**config.mk**
```make
export PLATFORM = asap7
export DESIGN_NAME = prio_grant_sched
export DESIGN_NICKNAME = d
export VERILOG_FILES = /design/src/rtl/prio_grant_sched_pkg.sv /design/src/rtl/prio_sched_wait_cnt.sv /design/src/rtl/prio_grant_sched.sv
export SDC_FILE = /design/constraint.sdc
export NUM_CORES = 1
export LEC_CHECK = 0
export ABC_AREA = 1
export BUFFER_PORTS_ARGS = -buffer_cell BUFx2_ASAP7_75t_R
export CORE_ASPECT_RATIO = 1.5
export CORE_MARGIN = 1
export CORE_UTILIZATION = 45
export CORNER = WC
export CTS_CLUSTER_SIZE = 14
export DETAILED_ROUTE_END_ITERATION = 12
export SLEW_MARGIN = 20
export SYNTH_ARGS = -nofsm -noshare
export SYNTH_HDL_FRONTEND = slang
export SYNTH_SLANG_ARGS = --single-unit
export TNS_END_PERCENT = 100
```
**constraint.sdc**
```tcl
# times in ps, capacitances in fF
create_clock -name clk -period 910 [get_ports clk]
set_input_delay 45.5 -clock clk [delete_from_list [all_inputs] [get_ports clk]]
set_output_delay 45.5 -clock clk [all_outputs]
set_load 3 [all_outputs]
```
**src/rtl/prio_grant_sched_pkg.sv**
```systemverilog
// Shared definitions for the four-requester priority grant scheduler:
// state encoding, requester count and the fixed-priority pick function.
package prio_grant_sched_pkg;

    localparam int NREQ = 4;

    localparam logic [1:0] IDLE  = 2'd0;
    localparam logic [1:0] GRANT = 2'd1;
    localparam logic [1:0] TURN  = 2'd2;

    typedef struct packed {
        logic       vld;
        logic [1:0] idx;
    } pick_t;

    // Lowest-index starved candidate wins; with none starved, lowest-index
    // candidate wins. The caller passes only eligible requesters in req.
    function automatic pick_t pick4(input logic [NREQ-1:0] req,
                                    input logic [NREQ-1:0] starved);
        pick_t           r;
        logic [NREQ-1:0] cand;
        r    = '0;
        cand = ((req & starved) != '0) ? (req & starved) : req;
        for (int i = NREQ - 1; i >= 0; i--) begin
            if (cand[i]) begin
                r.vld = 1'b1;
                r.idx = 2'(i);
            end
        end
        return r;
    endfunction

endpackage

```
**src/rtl/prio_sched_wait_cnt.sv**
```systemverilog
// Per-requester saturating wait counter. Counts cycles a requester spends
// asking without holding the grant; flags it starved at the limit.
module prio_sched_wait_cnt
    import prio_grant_sched_pkg::*;
#(
    parameter int STARVE_LIMIT = 16,
    parameter int WCW          = 5
) (
    input  logic clk,
    input  logic rst_n,
    input  logic req_i,
    input  logic gnt_i,
    output logic starved
);

    logic [WCW-1:0] wait_cnt_q;
    logic [WCW-1:0] wait_cnt_d;

    // Clear while granted or idle, otherwise count up and stick at the limit.
    always_comb begin
        wait_cnt_d = wait_cnt_q;
        if (!req_i || gnt_i) begin
            wait_cnt_d = '0;
        end else if (wait_cnt_q != WCW'(STARVE_LIMIT)) begin
            wait_cnt_d = wait_cnt_q + WCW'(1);
        end
    end

    // Counter register, cleared asynchronously.
    always_ff @(posedge clk or negedge rst_n) begin
        if (!rst_n) begin
            wait_cnt_q <= '0;
        end else begin
            wait_cnt_q <= wait_cnt_d;
        end
    end

    assign starved = (wait_cnt_q == WCW'(STARVE_LIMIT));

endmodule

```
**src/rtl/prio_grant_sched.sv**
```systemverilog
// Four-requester fixed-priority scheduler with a per-ownership hold limit,
// a one-cycle dead turn between owners, and starvation aging.
// All outputs are registered and decoded from the next state / next owner.
module prio_grant_sched
    import prio_grant_sched_pkg::*;
#(
    parameter int MAX_HOLD     = 8,
    parameter int STARVE_LIMIT = 16,
    parameter int HCW          = 4,
    parameter int WCW          = 5
) (
    input  logic       clk,
    input  logic       rst_n,
    input  logic [3:0] req,
    output logic [3:0] gnt,
    output logic [1:0] gnt_id,
    output logic       busy,
    output logic       expire
);

    logic [1:0]     state_q, state_d;
    logic [1:0]     owner_q, owner_d;
    logic [HCW-1:0] hold_q, hold_d;
    logic [3:0]     gnt_q, gnt_d;
    logic [1:0]     gnt_id_q, gnt_id_d;
    logic           busy_q, busy_d;
    logic           expire_q, expire_d;

    logic [3:0]     starved;
    logic [3:0]     others;
    logic [3:0]     elig;
    pick_t          win;

    for (genvar i = 0; i < NREQ; i++) begin : g_wait
        prio_sched_wait_cnt #(
            .STARVE_LIMIT (STARVE_LIMIT),
            .WCW          (WCW)
        ) u_wait (
            .clk     (clk),
            .rst_n   (rst_n),
            .req_i   (req[i]),
            .gnt_i   (gnt_q[i]),
            .starved (starved[i])
        );
    end

    // Next-state, next-owner and hold logic; outputs decoded from the next values.
    always_comb begin
        state_d  = state_q;
        owner_d  = owner_q;
        hold_d   = hold_q;
        expire_d = 1'b0;
        // In TURN the outgoing owner only gets back in if nobody else asks.
        others   = req & ~(4'b0001 << owner_q);
        elig     = req;
        win      = '0;
        case (state_q)
            IDLE: begin
                win = pick4(elig, starved);
                if (win.vld) begin
                    state_d = GRANT;
                    owner_d = win.idx;
                    hold_d  = HCW'(1);
                end
            end
            GRANT: begin
                if (!req[owner_q]) begin
                    state_d = TURN;
                end else if (hold_q == HCW'(MAX_HOLD)) begin
                    state_d  = TURN;
                    expire_d = 1'b1;
                end else begin
                    hold_d = hold_q + HCW'(1);
                end
            end
            TURN: begin
                elig = (others != 4'b0000) ? others : req;
                win  = pick4(elig, starved);
                if (win.vld) begin
                    state_d = GRANT;
                    owner_d = win.idx;
                    hold_d  = HCW'(1);
                end else begin
                    state_d = IDLE;
                end
            end
            default: begin
                state_d = IDLE;
                owner_d = 2'd0;
                hold_d  = '0;
            end
        endcase
        gnt_d    = (state_d == GRANT) ? (4'b0001 << owner_d) : 4'b0000;
        gnt_id_d = (state_d == GRANT) ? owner_d : 2'd0;
        busy_d   = (state_d == GRANT);
    end

    // State, counters and output registers, all cleared asynchronously.
    always_ff @(posedge clk or negedge rst_n) begin
        if (!rst_n) begin
            state_q  <= IDLE;
            owner_q  <= 2'd0;
            hold_q   <= '0;
            gnt_q    <= 4'b0000;
            gnt_id_q <= 2'd0;
            busy_q   <= 1'b0;
            expire_q <= 1'b0;
        end else begin
            state_q  <= state_d;
            owner_q  <= owner_d;
            hold_q   <= hold_d;
            gnt_q    <= gnt_d;
            gnt_id_q <= gnt_id_d;
            busy_q   <= busy_d;
            expire_q <= expire_d;
        end
    end

    assign gnt    = gnt_q;
    assign gnt_id = gnt_id_q;
    assign busy   = busy_q;
    assign expire = expire_q;

endmodule

```
After elaboration in Yosys (flattened, before gate mapping)
Cells that the tools add are included.

Shift-type cells: 2. Reduce and logical (&&, ||, !) cells: 17. Bitwise operators: 4. Magnitude comparators: 1. Equal/unequal tests: 16. Mux-type cells: 41. $add $sub $neg: 5.

Operator list (count): 5-bit 2-to-1 mux (8); 4-bit 2-to-1 mux (8); 3-bit 2-to-1 mux (10); 5-bit by 1-bit adder with 5-bit output, second input constant (4); 5-bit == test, second input constant (4); 5-bit != test, second input constant (4); 4-bit AND (3); 2-bit 2-to-1 mux (6); 2-bit case mux with 3 select lines (2); 4-bit case mux with 3 select lines (1); 4-bit nonzero test (3); 2-bit != test, second input constant (4); 2-bit nonzero test (4); 1-bit by 2-bit left shift with 4-bit output, first input constant (2); 1-bit 2-to-1 mux (5); 4-bit by 1-bit adder with 4-bit output, second input constant (1); 2-bit by 1-bit == test with 1-bit output, second input constant (2); 4-bit == test, second input constant (1); 1-bit zero test (4); 1-bit logical OR (4); 4-bit inverter (1); 4-bit AND reduction (1); 2-bit by 3-bit less-than comparator with 1-bit output, second input constant (1); 1-bit binary-select mux with 2-bit select (1); other kinds (2) (2).

Register bits: 36. Input port bits: 6. Word-level logic and storage cells: 97. Output and inout port bits: 8.

Longest topological paths before layout
Depth in word-level cells: 17. Depth in mapped cells: 13. Gate-level depth less buffers: 13.

Modules after synthesis
From an unflattened synthesis, not the netlist that was laid out.

Cell total of the unflattened synthesis: 287. Area, all modules: 36.742 µm².

Modules (own cells, without submodules): prio_grant_sched (area an instance 19.421 µm², cells an instance 159, instances 1); prio_sched_wait_cnt (area an instance 4.330 µm², cells an instance 32, instances 4).

Worst setup path before layout
No wires, ideal clock.

Kind: register -> register. Start point: reg g_wait[0].u_wait.wait_cnt_q[0]. End point: reg hold_q[0]. Arrival: 463.5 ps. Library setup time: 36.8 ps. Buffers on the path: 0. Cell stages (with the launch flop): 12. Slack: 409.7 ps. Period minus slack after synthesis: 500.3 ps. Data required time: 873.2 ps. Cell sequence: DFFASRHQNx1 NAND3x1 NOR2x2 NAND2x1 NAND2x1 NOR2x1 AOI21x1 NAND2x1 INVx1 AND3x1 OR2x2 OAI21x1.

Word-level cells in the longest chain between the ends: 11. Elaborated cells between the ends (all ways): 20. Classes of those cells: eq/ne (3); mux (12); bitwise (2); reduce/logical (3).

RTL lines: from (decl) (RTL line prio_sched_wait_cnt.sv:16) `logic [WCW-1:0] wait_cnt_q;`; from (signal assigned) (RTL line prio_sched_wait_cnt.sv:34) `wait_cnt_q <= wait_cnt_d;`; 5-bit == test (*) (RTL line prio_sched_wait_cnt.sv:38) `assign starved = (wait_cnt_q == WCW'(STARVE_LIMIT));`; 4-bit AND (RTL line prio_grant_sched_pkg.sv:23) `cand = ((req & starved) != '0) ? (req & starved) : req;`; 4-bit nonzero test (RTL line prio_grant_sched_pkg.sv:23); 4-bit 2-to-1 mux (RTL line prio_grant_sched_pkg.sv:23); 3-bit 2-to-1 mux (4 in series) (RTL line prio_grant_sched_pkg.sv:25) `if (cand[i]) begin`; 3-bit 2-to-1 mux (RTL line prio_grant_sched.sv:57) `case (state_q)`; 2-bit != test (no source line); 4-bit AND reduction (no source line) (*); to (signal assigned) (RTL line prio_grant_sched.sv:111) `hold_q <= hold_d;`; to (decl) (RTL line prio_grant_sched.sv:23) `logic [HCW-1:0] hold_q, hold_d;`.

Mark *: on every way between the ends. The rest lies on a longest branch, timed or not. The select of a mux whose other input is x is not followed. A chain may end at the register's enable or synchronous reset.

Worst setup path after layout
Start point: reg owner_q[0]. End point: reg gnt_q[3], in the netlist gnt[3].

Word-level cells in the longest chain between the ends: 17. Elaborated cells between the ends (all ways): 24. Classes of those cells: eq/ne (1); shift (2); mux (16); bitwise (3); reduce/logical (2).

RTL lines: from (decl) (RTL line prio_grant_sched.sv:22) `logic [1:0] owner_q, owner_d;`; from (signal assigned) (RTL line prio_grant_sched.sv:110) `owner_q <= owner_d;`; 1-bit by 2-bit left shift with 4-bit output (*) (RTL line prio_grant_sched.sv:54) `others = req & ~(4'b0001 << owner_q);`; 4-bit inverter (*) (RTL line prio_grant_sched.sv:54); 4-bit AND (*) (RTL line prio_grant_sched.sv:54); 4-bit nonzero test (RTL line prio_grant_sched.sv:77) `elig = (others != 4'b0000) ? others : req;`; 4-bit 2-to-1 mux (*) (RTL line prio_grant_sched.sv:77); 4-bit AND (RTL line prio_grant_sched_pkg.sv:23); 4-bit nonzero test (RTL line prio_grant_sched_pkg.sv:23); 4-bit 2-to-1 mux (*) (RTL line prio_grant_sched_pkg.sv:23); 3-bit 2-to-1 mux (3 in series) (RTL line prio_grant_sched_pkg.sv:25); 3-bit 2-to-1 mux (*) (RTL line prio_grant_sched_pkg.sv:25); 3-bit 2-to-1 mux (*) (RTL line prio_grant_sched.sv:57); 2-bit 2-to-1 mux (*) (RTL line prio_grant_sched.sv:79) `if (win.vld) begin`; 2-bit case mux with 3 select lines (*) (RTL line prio_grant_sched.sv:57); via owner_d[1] (RTL line prio_grant_sched.sv:22); 1-bit by 2-bit left shift with 4-bit output (*) (RTL line prio_grant_sched.sv:93) `gnt_d = (state_d == GRANT) ? (4'b0001 << owner_d) : 4'b0000;`; 4-bit 2-to-1 mux (*) (RTL line prio_grant_sched.sv:93); via gnt_d[3] (RTL line prio_grant_sched.sv:24) `logic [3:0] gnt_q, gnt_d;`; to (signal assigned) (RTL line prio_grant_sched.sv:112) `gnt_q <= gnt_d;`; to (decl) (RTL line prio_grant_sched.sv:24).

The timed path passes the listed nets; every way through them passes the cells marked *. The select of a mux whose other input is x is not followed.

==> metrics <==
Cells after Synth 288; die height 13.1 um; M4 wire len 29 um; Die Wd 9.41 um; clock latency on the worst-skew pair 79 ps; compound-gate portion of the synthesized area 22.2%; leakage power 420 nW; simple-gate share of the synthesized area 30.2%; Vias/cell 5.71; DRT Wirelength 625 um; crit path DAT 622 ps; via count 2,377; register area share after synthesis 35.8%; Nets 341; gpl congestion 0.527; fill count 479; TritonCTS clock tree built; Iter 0 DRT Violations 28; measured slew at the worst slew-check pin 206 ps; Adder-Cell Fraction of Synth Area 0%; Avg Inst Size Synth 0.129 sq um; Comb pwr share 48.9%; root buf cell BUFx4; Setup TNS 0 ps; Congestion Overflow GR 0; TritonCTS Buffers 5; Internal 0.0809 mW; Final Slew Violations 0; gr usage total 6.73%; FMAX 1.76 GHz; VDD IR-drop max 1.16 mV; synthesized area 37.0 sq um; YS warnings 1; XOR/XNOR Fraction of Synth Area 0.866%; Req. time, crit path 965 ps; clock buffer depth 2; Final HPWL DP 510 um; CTS clk-pin slew, worst paths 31 ps; fin crit share 62.3%; WL/cell 1.50 um; synth-to-layout area growth 12.7%; critical path peak fanout 9; synthesized flop and latch total 35; largest net degree at the start of global routing 36; vias in the first global route 2,331; status finished, final reports clean; Net Sw Frac 45.7%; first-pass GRT wire length 1.06 mm; Storage cell area 13.3 sq um; r2r worst-path depth 12; critical path class reg2reg; Worst setup EP type register; H-tree levels 2; Port Buffers 13; Setup violations, final 0; Flop pwr share 34.0%; footprint of the multi-input gates 19.7 sq um; ant diodes 0; fin crit period 567 ps; HP Class in2async; routed length on M2 214 um; drt first pass iters 3; die area 123 sq um; DRC viols 0; worst-case clock skew 4.32 ps; unrepaired setup endpoints after global routing no; row cnt 40; M3 wire len 361 um; CP Launch Type register; layout cell share with drive strength beyond 1 22.6%; Post-DRT Antenna Nets 0; core area 79.3 sq um; clock group share of total power 17.1%; io pins 14; final core utilization 52.6%; slew margin rel. 35.7%; Net Sw Power 0.0684 mW; PwrDens 3590 nW/um^2; max-cap violations 0; CTS Sinks 35; Distinct cells, synth 30; largest family of logic cells by synthesized area simple AND/OR/NAND/NOR gates; initial core utilization 46.7%; Pwr Total 0.150 mW; final hold vios 0
-- sequential cells by signal, summed over array words and instances (netlist names) --
signal,count
state_q,1
gnt,4
gnt_id,2
busy,1
hold_q,4
owner_q,2
g_wait.u_wait.wait_cnt_q,20
expire,1
-- final cells by class --
cell class / instances / area share [%]
Inverter: 52 / 6.04
Tap cell: 80 / 5.59
Tie cell: 35 / 3.67
Timing Repair Buffer: 17 / 3.46
Sequential cell: 35 / 31.8
Multi-Input combinational cell: 189 / 47.2
Clock buffer: 8 / 2.24
-- per-layer routing --
layer | track usage, % | share of wire (%) | vias to the layer above
M1 | - | - | 966
M5 | 2.52 | 3.2 | 0
M4 | 1.67 | 4.6 | 17
M7 | 0 | 0 | -
M2 | 13.1 | 34 | 1336
M3 | 15.1 | 58 | 58
M6 | 0 | 0 | 0
-- final timing paths --
path	slack [ps]	startpoint	to
max	343	owner_q[0]$_DFF_PN0_	gnt[3]$_DFF_PN0_
min	12	rst_n	g_wait[0].u_wait.wait_cnt_q[4]$_DFFE_PN0P_
max reg2reg	343	owner_q[0]$_DFF_PN0_	gnt[3]$_DFF_PN0_
min reg2reg	95	g_wait[2].u_wait.wait_cnt_q[1]$_DFFE_PN0P_	g_wait[2].u_wait.wait_cnt_q[1]$_DFFE_PN0P_
max in group asynchronous	870	rst_n	gnt[2]$_DFF_PN0_
min in group clk	48	req[1]	g_wait[1].u_wait.wait_cnt_q[2]$_DFFE_PN0P_
-- cell families after synthesis --
group                     Yosys count
xor gates and xnor gates            2
and+or+nand+nor                   115
AOI/OAI and AO/OA                  72
DFF                                35
other                               1
buffers and inverters              63
-- worst max-delay path: stages, from the launching register on --
cell	delay [ps]
DFFASRHQNx1	171
INVx8	32
OAI21x1	32
NAND2x2	34
OAI21x1	39
AOI22x1	44
NAND2x2	37
AOI21x1	31
INVx2	23
NAND2x1	18
OAI21x1	31
NAND2x2	31
NOR2x2	17
-- power groups by stage --
stage	clock, mW	combinational (mW)	sequential (mW)
after floorplan	0	0.0724	0.0469
after global placement	0	0.0732	0.0517
after detailed placement	0	0.0733	0.0518
after CTS	0.0261	0.0735	0.0511
after global routing	0.0272	0.0778	0.0521
final	0.0255	0.0733	0.0509
-- cells in the mapped netlist --
cell type    count  area (sq um)
BUFx2            5         0.365
BUFx6f           1         0.146
OR2x2            2         0.175
OR3x1            2         0.175
NAND2x2          6         0.875
NOR2x2           4         0.583
BUFx3            1        0.0875
AO21x1           7         0.612
BUFx12f          3         0.787
NAND3x1          4         0.642
BUFx4f           1         0.117
AND2x2          19          1.66
OA21x2          12          1.22
INVx1           47          2.06
TIEHIx1          1        0.0437
AOI22x1          2         0.292
AO31x2           1         0.233
AOI21x1         20          2.33
OAI21x1         29          3.38
NOR3x1           3         0.481
DFFASRHQNx1     35          13.3
NAND2x1         31          2.71
INVx8            2         0.292
INVx2            3         0.175
AND3x1          19          1.66
AO22x1           1         0.131
OR4x1            2         0.204
XNOR2x2          1         0.160
NOR2x1          23          2.01
XOR2x2           1         0.160
-- layout by cell type (no fill, tap or decap), drive strengths merged --
| master | instances |
|---|---|
| AND2 | 19 |
| AND3 | 19 |
| AO21 | 7 |
| AO22 | 1 |
| AO31 | 1 |
| AOI21 | 20 |
| AOI22 | 2 |
| BUF | 25 |
| DFFASRHQN | 35 |
| INV | 52 |
| NAND2 | 37 |
| NAND3 | 4 |
| NOR2 | 27 |
| NOR3 | 3 |
| OA21 | 12 |
| OAI21 | 29 |
| OR2 | 2 |
| OR3 | 2 |
| OR4 | 2 |
| TIEHI | 35 |
| XNOR2 | 1 |
| XOR2 | 1 |
-- timing repair --
action,4_1_cts,5_1_grt
gates resized for setup,0,0
hold buffers,0,2
hold endpoints to repair,0,6
setup buffers,0,0
-- metrics by stage --
| stage | cells | hold slack, ps | setup WS [ps] | cell area, sq um |
|---|---|---|---|---|
| finish | 416 | 12.2 | 343 | 41.7 |
| global route | 416 | 10.5 | 313 | 41.7 |
| CTS | 412 | 12.7 | 342 | 41.2 |
| detailed placement | 404 | 95.2 | 342 | 40.3 |
| global placement | 404 | 95.3 | 347 | 40.3 |
| floorplan | 322 | 17.3 | 410 | 38.5 |
Power figures use the tool's default switching activity.
